$ cat src/rtl/csr_trap_seq.sv
`default_nettype none
// ============================================================================
// Module   : csr_trap_seq
// Purpose  : Initiator for the machine-mode CSR file. Executes CSRRW/RS/RC and
//            sequences ECALL/EBREAK trap entry and MRET return as a series of
//            single-port CSR accesses, returning old values and PC redirects.
// Revision : 1.0  initial release
// ============================================================================
module csr_trap_seq (
  input  logic        clk,
  input  logic        rst,
  input  logic        req_valid,
  output logic        req_ready,
  input  logic [2:0]  op,
  input  logic [11:0] csr_addr,
  input  logic [31:0] src,
  input  logic [31:0] pc,
  output logic [11:0] csr_addr_r,
  input  logic [31:0] csr_rdata,
  output logic        csr_we,
  output logic [11:0] csr_addr_w,
  output logic [31:0] csr_wdata,
  output logic        rd_valid,
  output logic [31:0] rd_data,
  output logic        redirect_valid,
  output logic [31:0] redirect_pc,
  output logic        illegal,
  output logic        busy
);

  localparam logic [2:0]  c_OP_CSRRW  = 3'd1;
  localparam logic [2:0]  c_OP_CSRRS  = 3'd2;
  localparam logic [2:0]  c_OP_CSRRC  = 3'd3;
  localparam logic [2:0]  c_OP_ECALL  = 3'd4;
  localparam logic [2:0]  c_OP_EBREAK = 3'd5;
  localparam logic [2:0]  c_OP_MRET   = 3'd6;

  localparam logic [11:0] c_MSTATUS   = 12'h300;
  localparam logic [11:0] c_MTVEC     = 12'h305;
  localparam logic [11:0] c_MEPC      = 12'h341;
  localparam logic [11:0] c_MCAUSE    = 12'h342;
  localparam logic [11:0] c_CSR_LO    = 12'h300;
  localparam logic [11:0] c_CSR_HI    = 12'h350;

  localparam logic [31:0] c_CAUSE_ECALL  = 32'd11;
  localparam logic [31:0] c_CAUSE_EBREAK = 32'd3;

  typedef enum logic [2:0] {
    S_IDLE     = 3'd0,
    S_CSR_WR   = 3'd1,
    S_T_EPC    = 3'd2,
    S_T_CAUSE  = 3'd3,
    S_T_STATUS = 3'd4,
    S_T_VEC    = 3'd5,
    S_R_STATUS = 3'd6,
    S_R_PC     = 3'd7
  } state_t;

  state_t      state_q, state_d;
  logic [2:0]  op_q, op_d;
  logic [11:0] addr_q, addr_d;
  logic [31:0] src_q, src_d;
  logic [31:0] pc_q, pc_d;
  logic [31:0] old_q, old_d;
  logic        rd_valid_q, rd_valid_d;
  logic [31:0] rd_data_q, rd_data_d;
  logic        illegal_q, illegal_d;

  logic        w_in_range;
  logic [31:0] w_new_val;
  logic [31:0] w_status_trap;
  logic [31:0] w_status_ret;

  assign w_in_range = (csr_addr >= c_CSR_LO) && (csr_addr <= c_CSR_HI);

  // Trap entry: MPIE <- MIE, MIE <- 0, MPP <- M. Return: MIE <- MPIE, MPIE <- 1, MPP <- M.
  assign w_status_trap = {csr_rdata[31:13], 2'b11, csr_rdata[10:8], csr_rdata[3],
                          csr_rdata[6:4], 1'b0, csr_rdata[2:0]};
  assign w_status_ret  = {csr_rdata[31:13], 2'b11, csr_rdata[10:8], 1'b1,
                          csr_rdata[6:4], csr_rdata[7], csr_rdata[2:0]};

  // Read-modify-write result for the latched CSR instruction.
  always_comb begin
    w_new_val = src_q;
    unique case (op_q)
      c_OP_CSRRS: w_new_val = old_q | src_q;
      c_OP_CSRRC: w_new_val = old_q & ~src_q;
      default:    w_new_val = src_q;
    endcase
  end

  assign rd_valid = rd_valid_q;
  assign rd_data  = rd_data_q;
  assign illegal  = illegal_q;

  // Next-state logic and state-decoded CSR port / redirect outputs.
  always_comb begin
    state_d        = state_q;
    op_d           = op_q;
    addr_d         = addr_q;
    src_d          = src_q;
    pc_d           = pc_q;
    old_d          = old_q;
    rd_valid_d     = 1'b0;
    rd_data_d      = rd_data_q;
    illegal_d      = 1'b0;
    req_ready      = (state_q == S_IDLE);
    busy           = (state_q != S_IDLE);
    csr_addr_r     = csr_addr;
    csr_we         = 1'b0;
    csr_addr_w     = 12'h000;
    csr_wdata      = 32'h0;
    redirect_valid = 1'b0;
    redirect_pc    = 32'h0;

    unique case (state_q)
      S_IDLE: begin
        if (req_valid) begin
          op_d   = op;
          addr_d = csr_addr;
          src_d  = src;
          pc_d   = pc;
          old_d  = csr_rdata;
          unique case (op)
            c_OP_CSRRW, c_OP_CSRRS, c_OP_CSRRC: begin
              rd_valid_d = 1'b1;
              if (w_in_range) begin
                rd_data_d = csr_rdata;
                state_d   = S_CSR_WR;
              end else begin
                rd_data_d = 32'h0;
                illegal_d = 1'b1;
              end
            end
            c_OP_ECALL, c_OP_EBREAK: state_d = S_T_EPC;
            c_OP_MRET:               state_d = S_R_STATUS;
            default:                 state_d = S_IDLE;
          endcase
        end
      end
      S_CSR_WR: begin
        csr_addr_r = addr_q;
        csr_addr_w = addr_q;
        csr_wdata  = w_new_val;
        // Set/clear with a zero mask must not touch the CSR.
        csr_we     = (op_q == c_OP_CSRRW) || (src_q != 32'h0);
        state_d    = S_IDLE;
      end
      S_T_EPC: begin
        csr_addr_r = c_MEPC;
        csr_we     = 1'b1;
        csr_addr_w = c_MEPC;
        csr_wdata  = pc_q;
        state_d    = S_T_CAUSE;
      end
      S_T_CAUSE: begin
        csr_addr_r = c_MCAUSE;
        csr_we     = 1'b1;
        csr_addr_w = c_MCAUSE;
        csr_wdata  = (op_q == c_OP_ECALL) ? c_CAUSE_ECALL : c_CAUSE_EBREAK;
        state_d    = S_T_STATUS;
      end
      S_T_STATUS: begin
        csr_addr_r = c_MSTATUS;
        csr_we     = 1'b1;
        csr_addr_w = c_MSTATUS;
        csr_wdata  = w_status_trap;
        state_d    = S_T_VEC;
      end
      S_T_VEC: begin
        csr_addr_r     = c_MTVEC;
        redirect_valid = 1'b1;
        redirect_pc    = {csr_rdata[31:2], 2'b00};
        state_d        = S_IDLE;
      end
      S_R_STATUS: begin
        csr_addr_r = c_MSTATUS;
        csr_we     = 1'b1;
        csr_addr_w = c_MSTATUS;
        csr_wdata  = w_status_ret;
        state_d    = S_R_PC;
      end
      S_R_PC: begin
        csr_addr_r     = c_MEPC;
        redirect_valid = 1'b1;
        redirect_pc    = {csr_rdata[31:2], 2'b00};
        state_d        = S_IDLE;
      end
      default: state_d = S_IDLE;
    endcase
  end

  // State and latched-request registers; reset abandons any sequence in flight.
  always_ff @(posedge clk or negedge rst) begin
    if (!rst) begin
      state_q    <= S_IDLE;
      op_q       <= 3'd0;
      addr_q     <= 12'h000;
      src_q      <= 32'h0;
      pc_q       <= 32'h0;
      old_q      <= 32'h0;
      rd_valid_q <= 1'b0;
      rd_data_q  <= 32'h0;
      illegal_q  <= 1'b0;
    end else begin
      state_q    <= state_d;
      op_q       <= op_d;
      addr_q     <= addr_d;
      src_q      <= src_d;
      pc_q       <= pc_d;
      old_q      <= old_d;
      rd_valid_q <= rd_valid_d;
      rd_data_q  <= rd_data_d;
      illegal_q  <= illegal_d;
    end
  end

endmodule
`default_nettype wire

$ cat config.mk
export PLATFORM = ihp-sg13g2
export DESIGN_NAME = csr_trap_seq
export DESIGN_NICKNAME = d
export VERILOG_FILES = /design/src/rtl/csr_trap_seq.sv
export SDC_FILE = /design/constraint.sdc
export NUM_CORES = 1
export LEC_CHECK = 0
export ABC_CLOCK_PERIOD_IN_PS = 2200
export BUFFER_PORTS_ARGS = -buffer_cell sg13g2_buf_4
export CORE_MARGIN = 20
export CORE_UTILIZATION = 40
export CTS_BUF_LIST = sg13g2_buf_8 sg13g2_buf_16
export CTS_CLUSTER_DIAMETER = 200
export DETAILED_ROUTE_END_ITERATION = 8
export SLEW_MARGIN = 20
export SYNTH_ARGS = -nofsm -noshare
export SYNTH_HDL_FRONTEND = slang
export SYNTH_SLANG_ARGS = --single-unit
$ cat constraint.sdc
create_clock -name clk -period 2.2 [get_ports clk]
set_input_delay 0.22 -clock clk [delete_from_list [all_inputs] [get_ports clk]]
set_output_delay 0.22 -clock clk [all_outputs]
set_load 0.03 [all_outputs]
==> run metrics, run 1 <==
post-CTS repair timing setup buffer count 0; Crit. Startpoint op_q[1]; number of max-cap violations 0; GP Congestion 0.587; number of H-tree branching levels 5; cell type with the highest aggregate area in the netlist sg13g2_dfrbpq_1; Non-Filler Instances 1,137; cell count after synthesis 780; Cell Pwr Density 724 nW/um2; overall via count from detail_route 6,539; register area share after synthesis 53.9%; top metal layer carrying routed signals Metal5; failing checks max-fanout violations; final worst clock skew 13.9 ps; vertical die dimension 223 um; largest net degree at the start of global routing 17; Area Overhead vs Synth 41.2%; initial core utilization 41.4%; reg-to-reg endpoint rd_data[31]; via count of the first global-routing pass 6,977; cell area after synthesis 13,400 um2; floorplan core area 32,500 um2; final critical-path required period 1990 ps; average wire length per cell after detail routing 30.5 um; post-CTS clock slew at the launch and capture registers of the worst setup and hold paths 30 ps; clock network latency to the later pin of the worst-skew pair 370 ps; global-route usage over all layers 9.15%; fin util 58.4%; VDD IR-drop max 16,400 uV; DRC marker count from the first detailed-route iteration 298; well tap count 0; FF/Latch Area 7250 um2; routed length on Metal2 17,900 um; share of the clock period used by the worst path after layout 90.3%; number of setup violations in the final report 0; Clock Tree Root sg13g2_buf_8; Critical Path Sink csr_wdata[18]; peak fanout along the critical path 8; initial antenna violation count 0; net count of the finished layout 1,241; Antenna Diode Count 0; total I/O pin count 240; number of sinks handled by clock tree synthesis 148; Commonest cells post-synth sg13g2_dfrbpq_1 (148), sg13g2_o21ai_1 (137), sg13g2_mux2_1 (75); Inserted Clock Buffers 49; number of max-fanout violations in the final report 1; most frequent cell after synthesis sg13g2_dfrbpq_1; most area-consuming cells after synthesis sg13g2_dfrbpq_1 (54%), sg13g2_mux2_1 (10%), sg13g2_o21ai_1 (9.2%); global-route wire length before repair 51,800 um; Primary FF master, synth sg13g2_dfrbpq_1; Seq cells post-synth 148; capturing element type of the critical path primary output; final routed DRC violation total 0; Detailed Routing Iterations Pass 1 5; unrepaired setup endpoints after global routing false; final hold violation count 0; Fill cells 1,721; placed cells 1,063; status finished with violations; # resized after CTS 0; clock tree from TritonCTS done; Longest Clk Path Bufs 3; number of rows created at floorplan 47; Die ar. 49,900 um2; port bufs 237; Register-to-Register Path Depth 9; length of routed Metal4 wiring 388 um; kind of start point of the critical path register; total length of routed wires 34,700 um; data arrival time of the worst path 1770 ps; proportion of layout cells with a drive suffix above 1 26.8%; post-synthesis area per instance 17.2 um2; slew at the pin closest to its max-slew limit 516 ps; launching point of the worst reg2reg path state_q[1]; worst slew margin relative to its limit 79.4%; antenna violation net count after detailed routing 0; sum of Metal3 wire segment lengths after detailed routing 16,400 um; hold buffers post-CTS 0; area share of the leading cell type in the synthesized netlist 53.9%; Syn. warnings 1; highest attainable clock frequency 503 MHz; total leakage power 1.01 uW; number of distinct library cells after synthesis 29; placed wire-length estimate after detailed placement 28,300 um; worst setup path category register to primary output; worst hold path class primary input to register; required time worst endpoint 1980 ps; ratio of routed vias to standard cells 5.75; multi-input combinational cell area 5380 um2; Setup Total Neg Slack 0 ps; R2R setup slack 560 ps; remaining global-route overflow 0; post-route cell area 19,000 um2; total cell area at the placement stage 17,200 um2; Die X-Extent 223 um; number of max-slew violations in the final report 0
-- per-layer routing --
layer,vias up,track usage [%]
Metal1,3486,-
Metal2,2986,21.3
Metal3,65,15.8
Metal5,-,0
Metal4,2,0
-- registers in the layout, indices dropped and copies added (netlist names) --
signal and flops:
rd_valid 1, pc_q 32, addr_q 12, rd_data 32, op_q 3, state_q 3
illegal 1, old_q 32, src_q 32
-- placed cells by master, fill, tap and decap left out, types with 3 or more instances in the layout --
cell type / count
sg13g2_a21o_1: 3
sg13g2_a21oi_1: 38
sg13g2_a22oi_1: 42
sg13g2_and2_1: 69
sg13g2_buf_1: 92
sg13g2_buf_16: 16
sg13g2_buf_2: 11
sg13g2_buf_4: 242
sg13g2_buf_8: 33
sg13g2_dfrbpq_1: 148
sg13g2_dlygate4sd3_1: 13
sg13g2_inv_1: 60
sg13g2_mux2_1: 75
sg13g2_nand2_1: 74
sg13g2_nand2b_1: 6
sg13g2_nand3b_1: 3
sg13g2_nand4_1: 3
sg13g2_nor2_1: 9
sg13g2_nor2b_1: 39
sg13g2_nor4_1: 10
sg13g2_o21ai_1: 137
sg13g2_or2_1: 3
-- cells by family (layout without fill, tap and decap cells) --
group,count (synthesis),after routing,share of synthesized area (%)
compound gates,221,221,15.6
buf+inv,112,468,5.99
flops,148,148,53.9
mux,75,75,10.1
other cells,1,2,0.0540
simple gates,223,223,14.3
-- worst min path at each step --
stage / to / cells after the start / from / slack [ps]
global placement: old_q[2] / 2 / old_q[2] / 270
finish: src_q[31] / 2 / src[31] / 40
CTS: src_q[7] / 2 / src[7] / 10
floorplan: old_q[0] / 2 / old_q[0] / 260
detailed placement: old_q[7] / 2 / old_q[7] / 270
global route: pc_q[28] / 2 / pc[28] / 0.3
-- power breakdown --
| part | total [uW] | internal [uW] | switching [uW] |
|---|---|---|---|
| combinational | 5060 | 2350 | 2700 |
| clock | 3120 | 2170 | 944 |
| sequential | 5560 | 5100 | 464 |
-- worst max-delay path, cell delays in order, from the launching register on --
cell and delay (ps):
sg13g2_dfrbpq_1 210, sg13g2_nor2b_1 450, sg13g2_buf_1 280, sg13g2_a22oi_1 120, sg13g2_o21ai_1 120, sg13g2_and2_1 110
sg13g2_buf_4 110
-- layout make-up --
| type | count | share of cell area, % |
|---|---|---|
| Sequential cell | 148 | 38.2 |
| Multi-Input combinational cell | 519 | 28.4 |
| Timing Repair Buffer | 358 | 23.7 |
| Clock buffer | 49 | 7.93 |
| Inverter | 49 | 1.42 |
| Clock inverter | 12 | 0.344 |
| Tie cell | 2 | 0.0765 |
-- stage by stage --
step | hold WS (ps) | total power, uW | worst slack (ps)
2_1_floorplan | 260 | 8590 | 978
3_3_place_gp | 270 | 10600 | 608
3_5_place_dp | 273 | 10700 | 552
4_1_cts | 10.7 | 13800 | 164
5_1_grt | 0.332 | 14400 | 56.7
6_report | 38.8 | 13700 | 213
Note: power is estimated with default switching activity, not from simulation.
==> run 2: changes to the inputs <==
--- a/config.mk
+++ b/config.mk
@@ -5,6 +5,7 @@
 export SDC_FILE = /design/constraint.sdc
 export NUM_CORES = 1
 export LEC_CHECK = 0
+export ABC_AREA = 1
 export ABC_CLOCK_PERIOD_IN_PS = 2200
 export BUFFER_PORTS_ARGS = -buffer_cell sg13g2_buf_4
 export CORE_MARGIN = 20
==> run 2 against run 1 <==
  * Non-clock buffer count fell by 10
  * Sequential power barely moved
  * Sequential cell count did not move
  * Worst setup slack got worse by 19 ps
  * Die area fell by 1.3%
  * The flow still finishes with violations (max-fanout violations)
  * Register-to-register slack got worse by 20 ps
  * Largest power group unchanged
  * Global-route usage rose by 0.34 points
  * Final cell count fell by 0.44%
  * Clock power barely moved
  * Hold slack got worse by 19 ps
==> run metrics, run 2 <==
Register-to-Register Path Depth 9; R2R setup slack 540 ps; Area Overhead vs Synth 41.6%; failing checks max-fanout violations; Detailed Routing Iterations Pass 1 4; setup slack of the critical path after layout 195 ps; cell count after synthesis 771; number of H-tree branching levels 5; highest attainable clock frequency 499 MHz; peak fanout along the critical path 8; number of max-cap violations 0; unrepaired setup endpoints after global routing false; area share of the leading cell type in the synthesized netlist 54.8%; clock network latency to the later pin of the worst-skew pair 370 ps; DP Worst Slack 518 ps; FF/Latch Area 7250 um2; cell type with the highest aggregate area in the netlist sg13g2_dfrbpq_1; placed wire-length estimate after detailed placement 28,500 um; most frequent cell after synthesis sg13g2_dfrbpq_1; Clock Tree Root sg13g2_buf_8; capturing element type of the critical path primary output; via count of the first global-routing pass 6,994; number of max-fanout violations in the final report 1; required time worst endpoint 1980 ps; total leakage power 1.00 uW; final hold violation count 0; DRC marker count from the first detailed-route iteration 284; slew at the pin closest to its max-slew limit 408 ps; multi-input combinational cell area 4900 um2; post-CTS clock slew at the launch and capture registers of the worst setup and hold paths 30 ps; global-route usage over all layers 9.49%; Syn. warnings 1; Fill cells 1,735; Antenna Diode Count 0; Die ar. 49,200 um2; Seq cells post-synth 148; well tap count 0; GP Congestion 0.564; initial core utilization 41.1%; net count of the finished layout 1,236; floorplan core area 32,200 um2; total length of routed wires 35,400 um; remaining global-route overflow 0; Inserted Clock Buffers 49; total design power 12,400 uW; Primary FF master, synth sg13g2_dfrbpq_1; number of rows created at floorplan 47; commonest cells after routing, fill and taps aside sg13g2_buf_4 (237), sg13g2_dfrbpq_1 (148), sg13g2_o21ai_1 (118), sg13g2_inv_1 (109), sg13g2_buf_1 (81); Commonest cells post-synth sg13g2_dfrbpq_1 (148), sg13g2_o21ai_1 (118), sg13g2_inv_1 (97); clock tree from TritonCTS done; register area share after synthesis 54.8%; Longest Clk Path Bufs 3; antenna violation net count after detailed routing 0; cell area after synthesis 13,200 um2; ratio of routed vias to standard cells 5.79; final worst clock skew 4.90 ps; hold slack 19.8 ps; Cell Pwr Density 663 nW/um2; initial antenna violation count 0; worst hold path class primary input to register; number of setup violations in the final report 0; number of max-slew violations in the final report 0; number of distinct library cells after synthesis 25; most area-consuming cells after synthesis sg13g2_dfrbpq_1 (55%), sg13g2_mux2_1 (8.9%), sg13g2_o21ai_1 (8.1%); port bufs 237; worst setup path category register to primary output; worst slew margin relative to its limit 83.7%; number of sinks handled by clock tree synthesis 148; total I/O pin count 240; Die X-Extent 222 um; data arrival time of the worst path 1790 ps; Hold Path Cell Cnt 3; kind of start point of the critical path register; post-CTS repair timing setup buffer count 0; share of the clock period used by the worst path after layout 91.2%; status finished with violations; final routed DRC violation total 0; post-synthesis area per instance 17.2 um2; average wire length per cell after detail routing 31.3 um; overall via count from detail_route 6,549; VDD IR-drop max 18,600 uV; vertical die dimension 222 um; global-route wire length before repair 51,900 um; post-route cell area 18,700 um2; final critical-path required period 2010 ps; Setup Total Neg Slack 0 ps; proportion of layout cells with a drive suffix above 1 29.2%; total cell area at the placement stage 16,800 um2; commonest non-fill, non-tap cell in the layout sg13g2_buf_4; largest net degree at the start of global routing 17
[run 2: cell types whose count changed after synthesis, sizes merged, moves of 8 or more]
cell / previous run / this run
and2: 69 / 0
inv: 49 / 99
nor2: 10 / 49
nor2b: 39 / 2
nand2: 75 / 110
a21o: 3 / 29
o21ai: 137 / 118
buf: 63 / 49
a22oi: 42 / 29
mux2: 75 / 65
nand3: 1 / 11
a21oi: 38 / 46
[run 2: timing repair]
action / in CTS / in global routing
resized for setup: 0 / 1
hold buffers: 19 / 3
hold endpoints to repair: 19 / 3
endpoints found under the setup margin: 0 / 6
[run 2: area by class of cell]
class / instances / area share, %
clock buffers: 49 / 8.02
tie cells: 2 / 0.0774
inverters: 99 / 2.93
flip-flops and latches: 148 / 38.7
repair buffers: 348 / 23.8
multi-input cells: 474 / 26.2
clock inverters: 12 / 0.348
[run 2: worst paths after layout]
path / startpoint / to
hold reg to reg: addr_q[9] / addr_q[9]
hold / removal: csr_rdata[1] / rd_data[1]
setup reg to reg: state_q[2] / rd_data[31]
setup / recovery: state_q[1] / csr_wdata[13]
max in group asynchronous: rst / rd_data[20]
min in group asynchronous: rst / state_q[2]
[run 2: through the flow]
step	instances	utilization [%]
finish	1132	58.2
global route	1132	58.2
CTS	1129	58.0
global placement	1049	52.2
floorplan	772	-
detailed placement	1049	52.2
[run 2: worst max-delay path: stages, from the launching register on]
cell and delay [ps]:
sg13g2_dfrbpq_1 210, sg13g2_inv_1 100, sg13g2_nor2_1 180, sg13g2_nand2_1 80, sg13g2_inv_1 180, sg13g2_buf_2 190
sg13g2_buf_2 170, sg13g2_a22oi_1 80, sg13g2_o21ai_1 70, sg13g2_buf_4 140
[run 2: kinds of logic after synthesis]
logic type / count (synthesis) / share of synthesized area [%]
multiplexers: 65 / 8.91
buffers and inverters: 148 / 8.13
AO/OA/AOI/OAI: 222 / 16.4
flip-flops: 148 / 54.8
AND/OR/NAND/NOR: 187 / 11.7
other: 1 / 0.0548
[run 2: metal layers]
| metal | up-vias | wire length (um) | track usage, % |
|---|---|---|---|
| Metal5 | - | 24 | 0 |
| Metal4 | 2 | 688 | 0 |
| Metal3 | 88 | 16800 | 16.2 |
| Metal2 | 3048 | 17900 | 22.4 |
| Metal1 | 3411 | - | - |
[run 2: power breakdown]
part | total, uW | internal (uW) | switching, uW
Sequential | 5580 | 5110 | 470
Clock | 3140 | 2170 | 968
Combinational | 3700 | 1640 | 2060
